**src/rtl/task_dispatcher.sv**
```systemverilog
// Round-based task dispatcher: scans eight candidate slots, runs the best task for one time slice
// and relays host commands. Define DISPATCH_STATS_EN to build the dispatch/timeout counters.
module task_dispatcher #(
    parameter int unsigned SLICE_CYCLES = 1000,
    parameter int unsigned ACK_TIMEOUT  = 16
) (
    input  logic        CLK,
    input  logic        RST_N,
    input  logic        sched_en,
    input  logic [63:0] cand_bus,
    input  logic        exe_flag,
    input  logic        host_valid,
    input  logic [15:0] host_op,
    output logic        host_ready,
    output logic [15:0] out_op,
    output logic        busy,
    output logic [3:0]  cur_id,
    output logic [15:0] dispatch_count,
    output logic [15:0] timeout_count
);

    localparam logic [2:0] ST_IDLE = 3'd0;
    localparam logic [2:0] ST_SCAN = 3'd1;
    localparam logic [2:0] ST_EXEC = 3'd2;
    localparam logic [2:0] ST_ACK  = 3'd3;
    localparam logic [2:0] ST_RUN  = 3'd4;
    localparam logic [2:0] ST_FIN  = 3'd5;
    localparam logic [2:0] ST_DONE = 3'd6;
    localparam logic [2:0] ST_HOST = 3'd7;

    localparam logic [3:0] OP_SUSPEND = 4'b0010;
    localparam logic [3:0] OP_KILL    = 4'b0100;
    localparam logic [3:0] OP_EXECUTE = 4'b0111;
    localparam logic [3:0] OP_FINISH  = 4'b1111;

    localparam logic [7:0]  WAIT_LAST  = 8'(ACK_TIMEOUT - 1);
    localparam logic [16:0] SLICE_LAST = 17'(SLICE_CYCLES - 1);

    logic [2:0]  state_q, state_d;
    logic [2:0]  slot_q, slot_d;
    logic        found_q, found_d;
    logic [3:0]  best_prio_q, best_prio_d;
    logic [3:0]  best_id_q, best_id_d;
    logic [15:0] slice_q, slice_d;
    logic [7:0]  wait_q, wait_d;
    logic        hold_q, hold_d;
    logic [15:0] out_op_q, out_op_d;
    logic        host_ready_q, host_ready_d;
    logic        busy_q, busy_d;
    logic [3:0]  cur_id_q, cur_id_d;

    logic [7:0]  slot_val;
    logic        take;
    logic [3:0]  winner_id;
    logic [16:0] slice_inc;

    assign slot_val  = cand_bus[{slot_q, 3'b000} +: 8];
    // Strict '>' keeps the earliest slot on a priority tie.
    assign take      = (slot_val != 8'h00) && (!found_q || (slot_val[3:0] > best_prio_q));
    assign winner_id = take ? slot_val[7:4] : best_id_q;
    assign slice_inc = {1'b0, slice_q} + 17'd1;

    always_comb begin
        // NOTE: every signal gets a default first so no path through the case infers a latch.
        state_d      = state_q;
        slot_d       = slot_q;
        found_d      = found_q;
        best_prio_d  = best_prio_q;
        best_id_d    = best_id_q;
        slice_d      = slice_q;
        wait_d       = wait_q;
        hold_d       = 1'b0;
        out_op_d     = 16'h0000;
        host_ready_d = 1'b0;
        busy_d       = busy_q;
        cur_id_d     = cur_id_q;

        case (state_q)
            ST_IDLE: begin
                // hold_q guarantees a NOP cycle after reset and after a Suspend/Kill.
                if (!hold_q) begin
                    if (host_valid) begin
                        state_d      = ST_HOST;
                        out_op_d     = host_op & 16'h0FFF;
                        host_ready_d = 1'b1;
                    end else if (sched_en) begin
                        state_d     = ST_SCAN;
                        slot_d      = 3'd0;
                        found_d     = 1'b0;
                        best_prio_d = 4'h0;
                        best_id_d   = 4'h0;
                    end
                end
            end
            ST_HOST: state_d = ST_IDLE;
            ST_SCAN: begin
                slot_d = slot_q + 3'd1;
                if (take) begin
                    found_d     = 1'b1;
                    best_prio_d = slot_val[3:0];
                    best_id_d   = slot_val[7:4];
                end
                if (slot_q == 3'd7) begin
                    if (found_q || take) begin
                        state_d  = ST_EXEC;
                        busy_d   = 1'b1;
                        cur_id_d = winner_id;
                        out_op_d = {4'h0, winner_id, OP_EXECUTE, 4'h0};
                    end else begin
                        state_d = ST_IDLE;
                    end
                end
            end
            ST_EXEC: begin
                state_d = ST_ACK;
                wait_d  = 8'h00;
            end
            ST_ACK: begin
                if (exe_flag) begin
                    state_d = ST_RUN;
                    slice_d = 16'h0000;
                end else if (wait_q == WAIT_LAST) begin
                    state_d  = ST_IDLE;
                    out_op_d = {4'h0, cur_id_q, OP_SUSPEND, 4'h0};
                    hold_d   = 1'b1;
                    busy_d   = 1'b0;
                    cur_id_d = 4'h0;
                end else begin
                    wait_d = wait_q + 8'd1;
                end
            end
            ST_RUN: begin
                slice_d = slice_inc[15:0];
                if (!exe_flag || (slice_inc >= SLICE_LAST)) begin
                    state_d  = ST_FIN;
                    out_op_d = {4'h0, cur_id_q, OP_FINISH, 4'h0};
                end
            end
            ST_FIN: begin
                state_d = ST_DONE;
                wait_d  = 8'h00;
            end
            ST_DONE: begin
                if (!exe_flag) begin
                    state_d  = ST_IDLE;
                    busy_d   = 1'b0;
                    cur_id_d = 4'h0;
                end else if (wait_q == WAIT_LAST) begin
                    state_d  = ST_IDLE;
                    out_op_d = {4'h0, cur_id_q, OP_KILL, 4'h0};
                    hold_d   = 1'b1;
                    busy_d   = 1'b0;
                    cur_id_d = 4'h0;
                end else begin
                    wait_d = wait_q + 8'd1;
                end
            end
            default: state_d = ST_IDLE;
        endcase
    end

    // NOTE: sequential state uses non-blocking assignments so every register samples pre-edge values.
    always_ff @(posedge CLK or negedge RST_N) begin
        if (!RST_N) begin
            state_q      <= ST_IDLE;
            slot_q       <= 3'd0;
            found_q      <= 1'b0;
            best_prio_q  <= 4'h0;
            best_id_q    <= 4'h0;
            slice_q      <= 16'h0000;
            wait_q       <= 8'h00;
            hold_q       <= 1'b1;
            out_op_q     <= 16'h0000;
            host_ready_q <= 1'b0;
            busy_q       <= 1'b0;
            cur_id_q     <= 4'h0;
        end else begin
            state_q      <= state_d;
            slot_q       <= slot_d;
            found_q      <= found_d;
            best_prio_q  <= best_prio_d;
            best_id_q    <= best_id_d;
            slice_q      <= slice_d;
            wait_q       <= wait_d;
            hold_q       <= hold_d;
            out_op_q     <= out_op_d;
            host_ready_q <= host_ready_d;
            busy_q       <= busy_d;
            cur_id_q     <= cur_id_d;
        end
    end

    assign out_op     = out_op_q;
    assign host_ready = host_ready_q;
    assign busy       = busy_q;
    assign cur_id     = cur_id_q;

`ifdef DISPATCH_STATS_EN
    logic [15:0] dispatch_cnt_q, timeout_cnt_q;
    logic        dispatch_hit, timeout_hit;

    assign dispatch_hit = (state_q == ST_DONE) && !exe_flag;
    assign timeout_hit  = (wait_q == WAIT_LAST) &&
                          (((state_q == ST_ACK) && !exe_flag) || ((state_q == ST_DONE) && exe_flag));

    always_ff @(posedge CLK or negedge RST_N) begin
        if (!RST_N) begin
            dispatch_cnt_q <= 16'h0000;
            timeout_cnt_q  <= 16'h0000;
        end else begin
            if (dispatch_hit && (dispatch_cnt_q != 16'hFFFF)) dispatch_cnt_q <= dispatch_cnt_q + 16'd1;
            if (timeout_hit && (timeout_cnt_q != 16'hFFFF))   timeout_cnt_q  <= timeout_cnt_q + 16'd1;
        end
    end

    assign dispatch_count = dispatch_cnt_q;
    assign timeout_count  = timeout_cnt_q;
`else
    assign dispatch_count = 16'h0000;
    assign timeout_count  = 16'h0000;
`endif

endmodule
```
**config.mk**
```make
export PLATFORM = asap7
export DESIGN_NAME = task_dispatcher
export DESIGN_NICKNAME = d
export VERILOG_FILES = /design/src/rtl/task_dispatcher.sv
export SDC_FILE = /design/constraint.sdc
export NUM_CORES = 1
export LEC_CHECK = 0
export BUFFER_PORTS_ARGS = -buffer_cell BUFx4_ASAP7_75t_R
export CORE_MARGIN = 1
export CORE_UTILIZATION = 45
export CORNER = WC
export DETAILED_ROUTE_END_ITERATION = 10
export GPL_ROUTABILITY_DRIVEN = 0
export GPL_TIMING_DRIVEN = 0
export PLACE_DENSITY_LB_ADDON = 0.1
export REMOVE_ABC_BUFFERS = 1
export SYNTH_ARGS = -nofsm -noshare
export SYNTH_HDL_FRONTEND = slang
export SYNTH_SLANG_ARGS = --single-unit
```
**constraint.sdc**
```tcl
# times in ps, capacitances in fF
create_clock -name CLK -period 1245 [get_ports CLK]
set_clock_uncertainty 10 [all_clocks]
set_input_delay 249 -clock CLK [delete_from_list [all_inputs] [get_ports CLK]]
set_output_delay 249 -clock CLK [all_outputs]
set_load 1 [all_outputs]
```
==> summary.txt, run 1 <==
Clock tree
  • Setup Buffers After CTS: 0
  • CTS buffer count: 9
  • CTS Buffer Depth: 2
  • Root Buffer: BUFx4
  • Later-pin clock latency in the skew report: 89 ps
  • H-tree Lvls: 3
  • Worst-path clk slew: slightly above 30 ps
  • Resized Gates After CTS: 0
  • CTS tree: done
  • Hold Buf Count CTS: 0
  • Clk sinks: a little under 60

Global route
  • Tot GR Track Use: 8.37%
  • First-pass GRT wire length: about 2 mm
  • Total gr overflow: 0
  • Vias in the first global route: 4378
  • Largest net degree at the start of global routing: around 60

STA
  • Max Clk Rate: between 1000 and 1500 MHz
  • Final setup TNS: 0 ps
  • Slew Viols, Final: 0
  • Final period util: 58.5%
  • Final min period: 728 ps
  • Slew HR: 21.9%
  • Final setup viols: 0
  • RSZ-0062 raised after global routing: false
  • Count of final hold-check violations: 0
  • Worst-Margin Slew: 250 ps

Critical path
  • CP Class: reg -> reg
  • Critical-path cell list: BUFx6f, BUFx6f, INVx4, OA211x2, OR3x1, AO33x2, OA31x2, AOI22x1, NAND2x2, OAI22x1
  • Crit path max fanout: 28
  • Crit start category: register
  • Delay-heaviest family, CP: compound AO/OA/AOI/OAI gates
  • Crit-path max cell delay: roughly 130 ps
  • Buf/Inv on CP: 3
  • Worst Path Arrival: between 700 and 800 ps
  • Crit. End Element: register
  • Critical Path RT: 1288 ps
  • CP most frequent cell: BUFx6f
  • Critical Path Slowest Stage Cell: DFFASRHQNx1

Worst hold path
  • Hold WC Path Type: reg -> reg

Logic synthesis
  • Post-Syn Area: approximately 59 µm²
  • Top post-synthesis cells by area: DFFASRHQNx1 (37%), NAND2x1 (7.8%), BUFx2 (6.5%)
  • Sequential area share after synthesis: between 30% and 40%
  • Post-synth top area share: 37.1%
  • Synth Register Bits: 58
  • Synth Warn #: 1
  • Leading area contributor after synthesis: DFFASRHQNx1
  • Syn_area_per_cell: between 0.1 and 0.15 µm²
  • Post-Syn Instances: approximately 460
  • Cell variety after synth: 35

Power and ir drop
  • Peak supply drop: 0.890 mV
  • Leakage: slightly below 800 nW
  • Switching power of the nets: 0.0954 mW
  • Logic pwr share: just under 60%
  • Power density cells: a little over 3000 nW/µm²
  • Sequential share of power: 26.5%
  • Internal Pwr Total: ~0.13 mW
  • Sw Share: about two fifths
  • Clock power frac: between 10% and 20%

Die
  • Die Height: around 13 µm
  • Core ar.: between 100 and 150 µm²
  • Std-Cell Rows: 42
  • Initial Utilization: approximately 46%
  • Die W: 13.5 µm
  • Total die area: 182 µm²
  • IO Pins: approximately 140

Detailed routing
  • Via count: ~4500
  • DR vias/cell: 6.41
  • DRT antenna net count: 0
  • Wirelength per Cell: approximately 1.7 µm
  • First-pass DRT Iterations: 4
  • DRT Wirelength: about 1.2 mm
  • # DRC: 0
  • Initial drt markers: 102

Layout
  • Most frequent cells in the layout: BUFx4 (107), DFFASRHQNx1 (58), TIEHIx1 (58), NAND2x1 (53), INVx1 (52)
  • Ant diodes: 0
  • Layout cell share with drive strength beyond 1: 34.7%
  • Fill cell count: roughly 770
  • Util after Layout: 56.6%
  • Synthesis-to-finish area growth: 24.0%
  • Nets: 693
  • Most common cell after layout, fill and taps aside: BUFx4

Place
  • Post-DP HPWL: roughly 950 µm
  • IO buf count: just under 100

Run status
  • Run status: finished clean

Flow run
  • Max Cap Violations: 0
[metal layers]
| layer | share of wire, % | wire length, µm | track usage, % | vias up |
|---|---|---|---|---|
| M1 | - | - | - | 1747 |
| M2 | 38 | 460 | 18.6 | 2420 |
| M3 | 44 | 531 | 15.0 | 244 |
| M4 | 12 | 146 | 4.77 | 58 |
| M5 | 4.9 | 59 | 3.23 | 0 |
| M6 | 0 | 0 | 0 | 0 |
| M7 | 0 | 0 | 0 | - |
[worst paths after layout]
check                      slack, ps                  startpoint  cells past startpoint                          to
min in group asynchronous        191                       RST_N                      1         out_op[1]$_DFF_PN0_
hold / removal                    74  best_prio_q[0]$_DFFE_PN0P_                      1  best_prio_q[0]$_DFFE_PN0P_
max in group asynchronous        935                       RST_N                      1            hold_q$_DFF_PN1_
setup reg to reg                 517       slot_q[0]$_DFFE_PN0P_                     10    best_id_q[0]$_DFFE_PN0P_
setup / recovery                 517       slot_q[0]$_DFFE_PN0P_                     10    best_id_q[0]$_DFFE_PN0P_
hold reg to reg                   74  best_prio_q[0]$_DFFE_PN0P_                      1  best_prio_q[0]$_DFFE_PN0P_
[logic make-up (layout without fill, tap and decap cells)]
| group | count (synthesis) | after routing | share of synthesized area (%) |
|---|---|---|---|
| xor+xnor | 5 | 5 | 1.35 |
| fa+ha+maj | 1 | 1 | 0.221 |
| compound gates | 123 | 123 | 25.1 |
| buf+inv | 114 | 171 | 11.9 |
| other cells | 2 | 94 | 0.148 |
| simple gates | 161 | 161 | 24.2 |
| flops | 58 | 58 | 37.1 |
[area by class of cell]
class,instances,area [µm²],share of cell area (%)
multi-input combinational,290,30.1,41.0
sequential,58,22.0,29.9
timing repair buffer,102,10.6,14.4
tie,94,4.11,5.59
tap,84,2.45,3.33
inverter,53,2.36,3.21
clock buffer,13,1.68,2.28
clock inverter,3,0.219,0.298
[power by group through the flow]
stage               Clock [mW]  Combinational, mW  Sequential (mW)
floorplan                    0              0.105           0.0626
global placement             0              0.126           0.0650
detailed placement           0              0.133           0.0615
CTS                     0.0366              0.133           0.0607
global route            0.0382              0.140           0.0618
finish                  0.0361              0.132           0.0607
[flip-flops by register name (all words and copies together) (netlist names)]
register / cells
found_q: 1
busy: 1
best_id_q: 4
out_op: 12
slot_q: 3
state_q: 3
hold_q: 1
wait_q: 8
cur_id: 4
host_ready: 1
best_prio_q: 4
slice_q: 16
[cell usage after synthesis (all sizes together)]
cell and instances:
NAND2 54, AO221 7, OA211 13, AO33 9, OR3 27, AO21 24, AO31 5, DFFASRHQN 58
OR4 6, BUF 61, OA31 1, AND4 7, TIEHI 1, OA22 1, AO32 5, MAJ 1
OAI22 8, AND2 25, INV 53, OA21 20, AOI22 2, XOR2 4, NOR2 17, AND3 13
AOI21 11, OR2 12, OA33 1, OAI21 16, XNOR2 1, TIELO 1
[through the flow]
stage | total power [mW] | setup WS [ps] | hold slack [ps] | std cells | area (µm²)
after floorplan | 0.168 | 379 | 70.3 | 495 | 58.6
after global placement | 0.191 | 288 | 73.2 | 677 | 71.0
after detailed placement | 0.194 | 503 | 73.0 | 681 | 71.6
after CTS | 0.230 | 512 | 74.3 | 697 | 73.5
after global routing | 0.240 | 487 | 76.5 | 697 | 73.5
final | 0.229 | 517 | 73.9 | 697 | 73.5
(Power assumes the default switching activity.)
==> run 2: changes to the inputs <==
clock period = 700 ps   (was 1245 ps; I/O delays follow)
==> summary.txt, run 2 (synthesized netlist as in run 1, its figures left out) <==
Clock tree
  • Worst-path clk slew: 29 ps (-2 ps)
  • Root Buffer: BUFx4
  • CTS Buffer Depth: 2 (unchanged)
  • Clk sinks: 58 (unchanged)
  • CTS tree: done
  • CTS buffer count: 9 (unchanged)
  • Later-pin clock latency in the skew report: 89 ps (about the same)
  • H-tree Lvls: 3 (unchanged)

Power and ir drop
  • Switching power of the nets: 0.170 mW (+78%)
  • Power density cells: 5540 nW/µm² (+78%)
  • Peak supply drop: 1.58 mV (+78%)
  • Logic pwr share: 58.8% (+1.0 points)
  • Leakage: 782 nW (+0.58%)
  • Clock power frac: 15.7% (about the same)
  • Sw Share: 41.6% (about the same)
  • Sequential share of power: 25.5% (-1.0 points)
  • Internal Pwr Total: 0.238 mW (+79%)

STA
  • RSZ-0062 raised after global routing: false
  • Final setup TNS: 0 ps (unchanged)
  • Slew HR: 21.9% (+0.052 points)
  • Slew Viols, Final: 0 (unchanged)
  • Final period util: 95.8% (+37 points)
  • Final min period: 671 ps (-57.1 ps)
  • Worst-Margin Slew: 250 ps (-0.168 ps)
  • Max Clk Rate: 1490 MHz (+8.5%)
  • Final setup viols: 0 (unchanged)
  • Count of final hold-check violations: 0 (unchanged)
  • WHS: 72.5 ps (-1.42 ps)

Critical path
  • Delay-heaviest family, CP: compound AO/OA/AOI/OAI gates
  • Crit-path max cell delay: 99 ps (-33 ps)
  • Crit path max fanout: 28 (unchanged)
  • CP Class: reg -> reg
  • WP depth: 10 (unchanged)
  • Worst Path Arrival: 714 ps (-57 ps)
  • Critical Path RT: 743 ps (-545 ps)
  • Crit start category: register
  • Worst r2r path cells: 10 (unchanged)
  • CP most frequent cell: BUFx6f
  • Critical Path Slowest Stage Cell: DFFASRHQNx1
  • Crit. End Element: register
  • Critical-path cell list: BUFx6f, BUFx6f, INVx4, OA211x2, OR3x1, AO33x2, OA31x2, AOI22x1, NAND2x2, OAI22x1
  • Buf/Inv on CP: 3 (unchanged)

Layout
  • Largest register by flop count: slice_q
  • Nets: 697 (+0.58%)
  • Synthesis-to-finish area growth: 24.6%
  • Ant diodes: 0 (unchanged)
  • Most frequent cells in the layout: BUFx4 (107), DFFASRHQNx1 (58), TIEHIx1 (58), NAND2x1 (53), INVx1 (52)
  • Largest register FFs: 16 (unchanged)
  • Most common cell after layout, fill and taps aside: BUFx4
  • Layout cell share with drive strength beyond 1: 35.2% (+0.42 points)

Detailed routing
  • # DRC: 0 (unchanged)
  • Via count: 4516 (+1.1%)
  • Initial drt markers: 95 (-6.9%)
  • DR vias/cell: 6.44 (+0.48%)
  • First-pass DRT Iterations: 4 (unchanged)
  • DRT antenna net count: 0 (unchanged)
  • DRT Wirelength: 1.21 mm (+0.75%)
  • Wirelength per Cell: 1.72 µm (+0.18%)

Die
  • IO Pins: 139 (unchanged)
  • Total die area: 182 µm² (unchanged)
  • Std-Cell Rows: 42 (unchanged)
  • Die Height: 13.5 µm (unchanged)
  • Core ar.: 130 µm² (unchanged)
  • Initial Utilization: 45.7% (unchanged)
  • Die W: 13.5 µm (unchanged)

Place
  • IO buf count: 98 (unchanged)
  • Post-DP HPWL: 946 µm (unchanged)

Worst hold path
  • Hold WC Path Type: in -> reg
  • Hold depth: 2 (+1)

Global route
  • M2 Use GR: 18.7% (+0.061 points)
  • Grt M3 use: 15.0% (+0.017 points)
  • Tot GR Track Use: 8.39% (+0.016 points)
  • Grt M4 use: 4.77% (unchanged)
  • Vias in the first global route: 4380 (+0.046%)
  • Largest net degree at the start of global routing: 59 (unchanged)
  • GRT busiest layer: M2
  • First-pass GRT wire length: 1.99 mm (+0.10%)
  • Total gr overflow: 0 (unchanged)

Run status
  • Run status: finished clean

Flow run
  • Max Cap Violations: 0 (unchanged)
[run 2: final timing paths]
| kind | slack [ps] | start | to |
|---|---|---|---|
| max | 29 | slot_q[0]$_DFFE_PN0P_ | best_id_q[0]$_DFFE_PN0P_ |
| min | 73 | host_op[0] | out_op[0]$_DFF_PN0_ |
| max reg2reg | 29 | slot_q[0]$_DFFE_PN0P_ | best_id_q[0]$_DFFE_PN0P_ |
| min reg2reg | 74 | best_prio_q[0]$_DFFE_PN0P_ | best_prio_q[0]$_DFFE_PN0P_ |
| max in group asynchronous | 500 | RST_N | hold_q$_DFF_PN1_ |
| min in group asynchronous | 81 | RST_N | out_op[1]$_DFF_PN0_ |
[run 2: per-stage QoR]
stage / setup slack (ps) / cell area [µm²] / power [mW] / utilization [%] / cells
floorplan: -166 / 58.6 / 0.298 / - / 495
global placement: -257 / 71.0 / 0.339 / 54.7 / 677
detailed placement: -28.6 / 71.6 / 0.345 / 55.2 / 681
CTS: 13.8 / 73.6 / 0.409 / 56.7 / 698
global route: 1.88 / 73.8 / 0.428 / 56.9 / 701
finish: 29.3 / 73.8 / 0.409 / 56.9 / 701
[run 2: worst reg2reg max path: stages (launching register included)]
cell and delay, ps:
DFFASRHQNx1 99, BUFx6f 40, BUFx6f 33, INVx4 37, OA211x2 84, OR3x1 55, AO33x2 66, OA31x2 39
AOI22x1 74, NAND2x2 64, OAI22x1 35
[run 2: cell type report]
type	count	area, µm²
fillers	770	56.0
multi-input cells	290	30.1
flip-flops and latches	58	22.0
repair buffers	106	10.9
tie cells	94	4.11
well taps	84	2.45
inverters	53	2.36
clock buffers	13	1.68
clock inverters	3	0.219
[run 2: power by group through the flow]
| stage | Combinational, mW | Sequential (mW) | Clock [mW] |
|---|---|---|---|
| floorplan | 0.186 | 0.111 | 0 |
| global placement | 0.224 | 0.116 | 0 |
| detailed placement | 0.235 | 0.109 | 0 |
| CTS | 0.238 | 0.107 | 0.0651 |
| global route | 0.254 | 0.106 | 0.0679 |
| finish | 0.240 | 0.104 | 0.0641 |
[run 2: per-layer routing]
metal,share of wire (%),routed length [µm]
M4,12,149
M6,0,0
M3,44,535
M2,38,462
M5,4.8,58
M7,0,0
[run 2: repair_timing]
item / CTS / global route
gates resized for setup: 0 / 0
setup buffers: 1 / 3
setup endpoints to repair: 17 / 13
pin swaps: 1 / 0
hold buffers: 0 / 0
==> run 3: changes to the inputs <==
CORE_UTILIZATION = 54   (was 45)
==> summary.txt, run 3 (synthesized netlist as in run 1, its figures left out) <==
Die
  • Initial Utilization: 55.4% (+9.8 points)
  • IO Pins: 139 (unchanged)
  • Die Height: 12.5 µm (-7.4%)
  • Std-Cell Rows: 38 (-9.5%)
  • Core ar.: 107 µm² (-18%)
  • Die W: 12.5 µm (-7.4%)
  • Total die area: 156 µm² (-14%)

Critical path
  • CP Capture Point: best_prio_q[3]$_DFFE_PN0P_
  • Critical Path Slowest Stage Cell: DFFASRHQNx1
  • Crit path launch: slot_q[0]$_DFFE_PN0P_
  • Worst r2r path cells: 10 (unchanged)
  • Crit-path max cell delay: 119 ps (+20 ps)
  • R2R setup slack: 31 ps (about the same)
  • CP Class: reg -> reg
  • Reg2reg start: slot_q[0]$_DFFE_PN0P_
  • Crit. End Element: register
  • Buf/Inv on CP: 3 (unchanged)
  • CP most frequent cell: BUFx6f
  • Crit start category: register
  • Crit path max fanout: 11 (-61%)
  • Reg2reg end: best_prio_q[3]$_DFFE_PN0P_
  • WP depth: 10 (unchanged)
  • Critical-path cell list: BUFx6f, BUFx6f, BUFx6f, NAND2x1, AO33x2, AO221x1, AND4x1, AOI22x1, NAND2x2, OAI22x1
  • Critical Path RT: 748 ps (+5 ps)
  • Delay-heaviest family, CP: compound AO/OA/AOI/OAI gates
  • Worst Path Arrival: 717 ps (+3 ps)

Power and ir drop
  • Power density cells: 5520 nW/µm² (-0.29%)
  • Peak supply drop: 2.52 mV (+59%)
  • Total power: 0.405 mW (-0.98%)
  • Leakage: 777 nW (-0.60%)

STA
  • Final period util: 95.6% (-0.17 points)
  • Final setup viols: 0 (unchanged)
  • Worst-Margin Slew: 241 ps (-8.68 ps)
  • Final worst slack: 30.5 ps (+1.21 ps)
  • Max Clk Rate: 1490 MHz (+0.18%)
  • Slew HR: 24.7% (+2.7 points)
  • Slew Viols, Final: 0 (unchanged)
  • RSZ-0062 raised after global routing: false
  • Final min period: 669 ps (-1.21 ps)
  • WHS: 59.7 ps (-12.8 ps)
  • Count of final hold-check violations: 0 (unchanged)

Place
  • Post-DP Area: 71.4 µm² (-0.33%)
  • Post-DP HPWL: 966 µm (+2.1%)
  • Inst Count DP: 673 (-1.2%)
  • IO buf count: 98 (unchanged)
  • Worst slack at placement: 10.2 ps (+38.8 ps)

Clock tree
  • Worst-path clk slew: 49 ps (+19 ps)
  • Clk sinks: 58 (unchanged)
  • CTS tree: done
  • Later-pin clock latency in the skew report: 95 ps (+6 ps)
  • Hold Buf Count CTS: 0 (unchanged)
  • CTS buffer count: 9 (unchanged)
  • Root Buffer: BUFx2
  • CTS Buffer Depth: 2 (unchanged)
  • H-tree Lvls: 3 (unchanged)

Global route
  • Largest net degree at the start of global routing: 59 (unchanged)
  • Total gr overflow: 0 (unchanged)
  • First-pass GRT wire length: 2.01 mm (+1.3%)
  • Tot GR Track Use: 10.1% (+1.7 points)
  • Vias in the first global route: 4455 (+1.7%)

Layout
  • Nets: 695 (-0.29%)
  • Multi-input gate area: 30.1 µm² (unchanged)
  • Synthesis-to-finish area growth: 23.7%
  • Layout cell share with drive strength beyond 1: 35.0% (-0.21 points)
  • Final instance area: 73.3 µm² (-0.69%)
  • Fill cell count: 607 (-21%)
  • Largest register by flop count: slice_q
  • Ant diodes: 0 (unchanged)
  • Final Instance Count excl. Fillers: 691 (-1.4%)
  • Most frequent cells in the layout: BUFx4 (98), DFFASRHQNx1 (58), TIEHIx1 (58), NAND2x1 (53), INVx1 (52)
  • Sequential cell area: 22.0 µm² (unchanged)
  • Most common cell after layout, fill and taps aside: BUFx4
  • Largest register FFs: 16 (unchanged)

Run status
  • Run status: finished clean

Detailed routing
  • DR vias/cell: 6.57 (+2.0%)
  • DRT antenna net count: 0 (unchanged)
  • DRT Wirelength: 1.24 mm (+2.6%)
  • Via count: 4540 (+0.53%)
  • Initial drt markers: 107 (+13%)
  • # DRC: 0 (unchanged)
  • First-pass DRT Iterations: 4 (unchanged)
  • Wirelength per Cell: 1.79 µm (+4.1%)

Worst hold path
  • Hold WC Path Type: in -> reg

Flow run
  • Max Cap Violations: 0 (unchanged)
[run 3: changes by cell type in the layout (fill, tap and decap cells not counted), sizes merged]
cell | before | now
INV | 56 | 55
BUF | 119 | 118
[run 3: routing by layer]
layer / track usage (%) / share of wire (%) / routed length [µm]
M2: 22.2 / 35 / 435
M3: 18.2 / 46 / 567
M4: 5.16 / 13 / 159
M5: 4.55 / 6.1 / 75
M6: 0 / 0 / 0
M7: 0 / 0 / 0
[run 3: through the flow]
stage                     util, %  TNS, ps
after floorplan                 -    -3069
after global placement       66.2    -5040
after detailed placement     66.8        0
after CTS                    68.4        0
after global routing         68.6        0
final                        68.6        0
[run 3: how the worst min path moves through the flow]
stage	depth (start not counted)	from	endpoint	slack, ps
after floorplan	1	best_prio_q[0]$_DFFE_PN0P_	best_prio_q[0]$_DFFE_PN0P_	70
after global placement	1	best_prio_q[3]$_DFFE_PN0P_	best_prio_q[3]$_DFFE_PN0P_	73
after detailed placement	1	best_prio_q[0]$_DFFE_PN0P_	best_prio_q[0]$_DFFE_PN0P_	73
after CTS	2	host_op[2]	out_op[2]$_DFF_PN0_	55
after global routing	2	host_op[2]	out_op[2]$_DFF_PN0_	49
final	2	host_op[2]	out_op[2]$_DFF_PN0_	60
[run 3: repair_timing]
action | 4_1_cts | 5_1_grt
gates resized for setup | 0 | 0
endpoints found under the setup margin | 0 | 13
setup buffers | 0 | 2
[run 3: layout make-up]
cell class,count,area share [%]
clock buffers,14,2.11
clock inverters,2,0.219
inverters,53,3.22
multi-input cells,290,41.1
flip-flops and latches,58,30.0
well taps,76,3.02
tie cells,94,5.61
repair buffers,104,14.7
[run 3: report_power, final]
part           internal (mW)  switching, mW  leakage [nW]  total, mW
Clock                 0.0308         0.0283          28.9     0.0592
Sequential            0.0837         0.0207           114      0.105
Combinational          0.118          0.123           634      0.241
[run 3: worst register-to-register path, delay by kind of cell, from the launching register on]
kind,cells,stage delay [ps]
compound gates,4,242
buf+inv,3,121
flops,1,119
simple gates,3,142
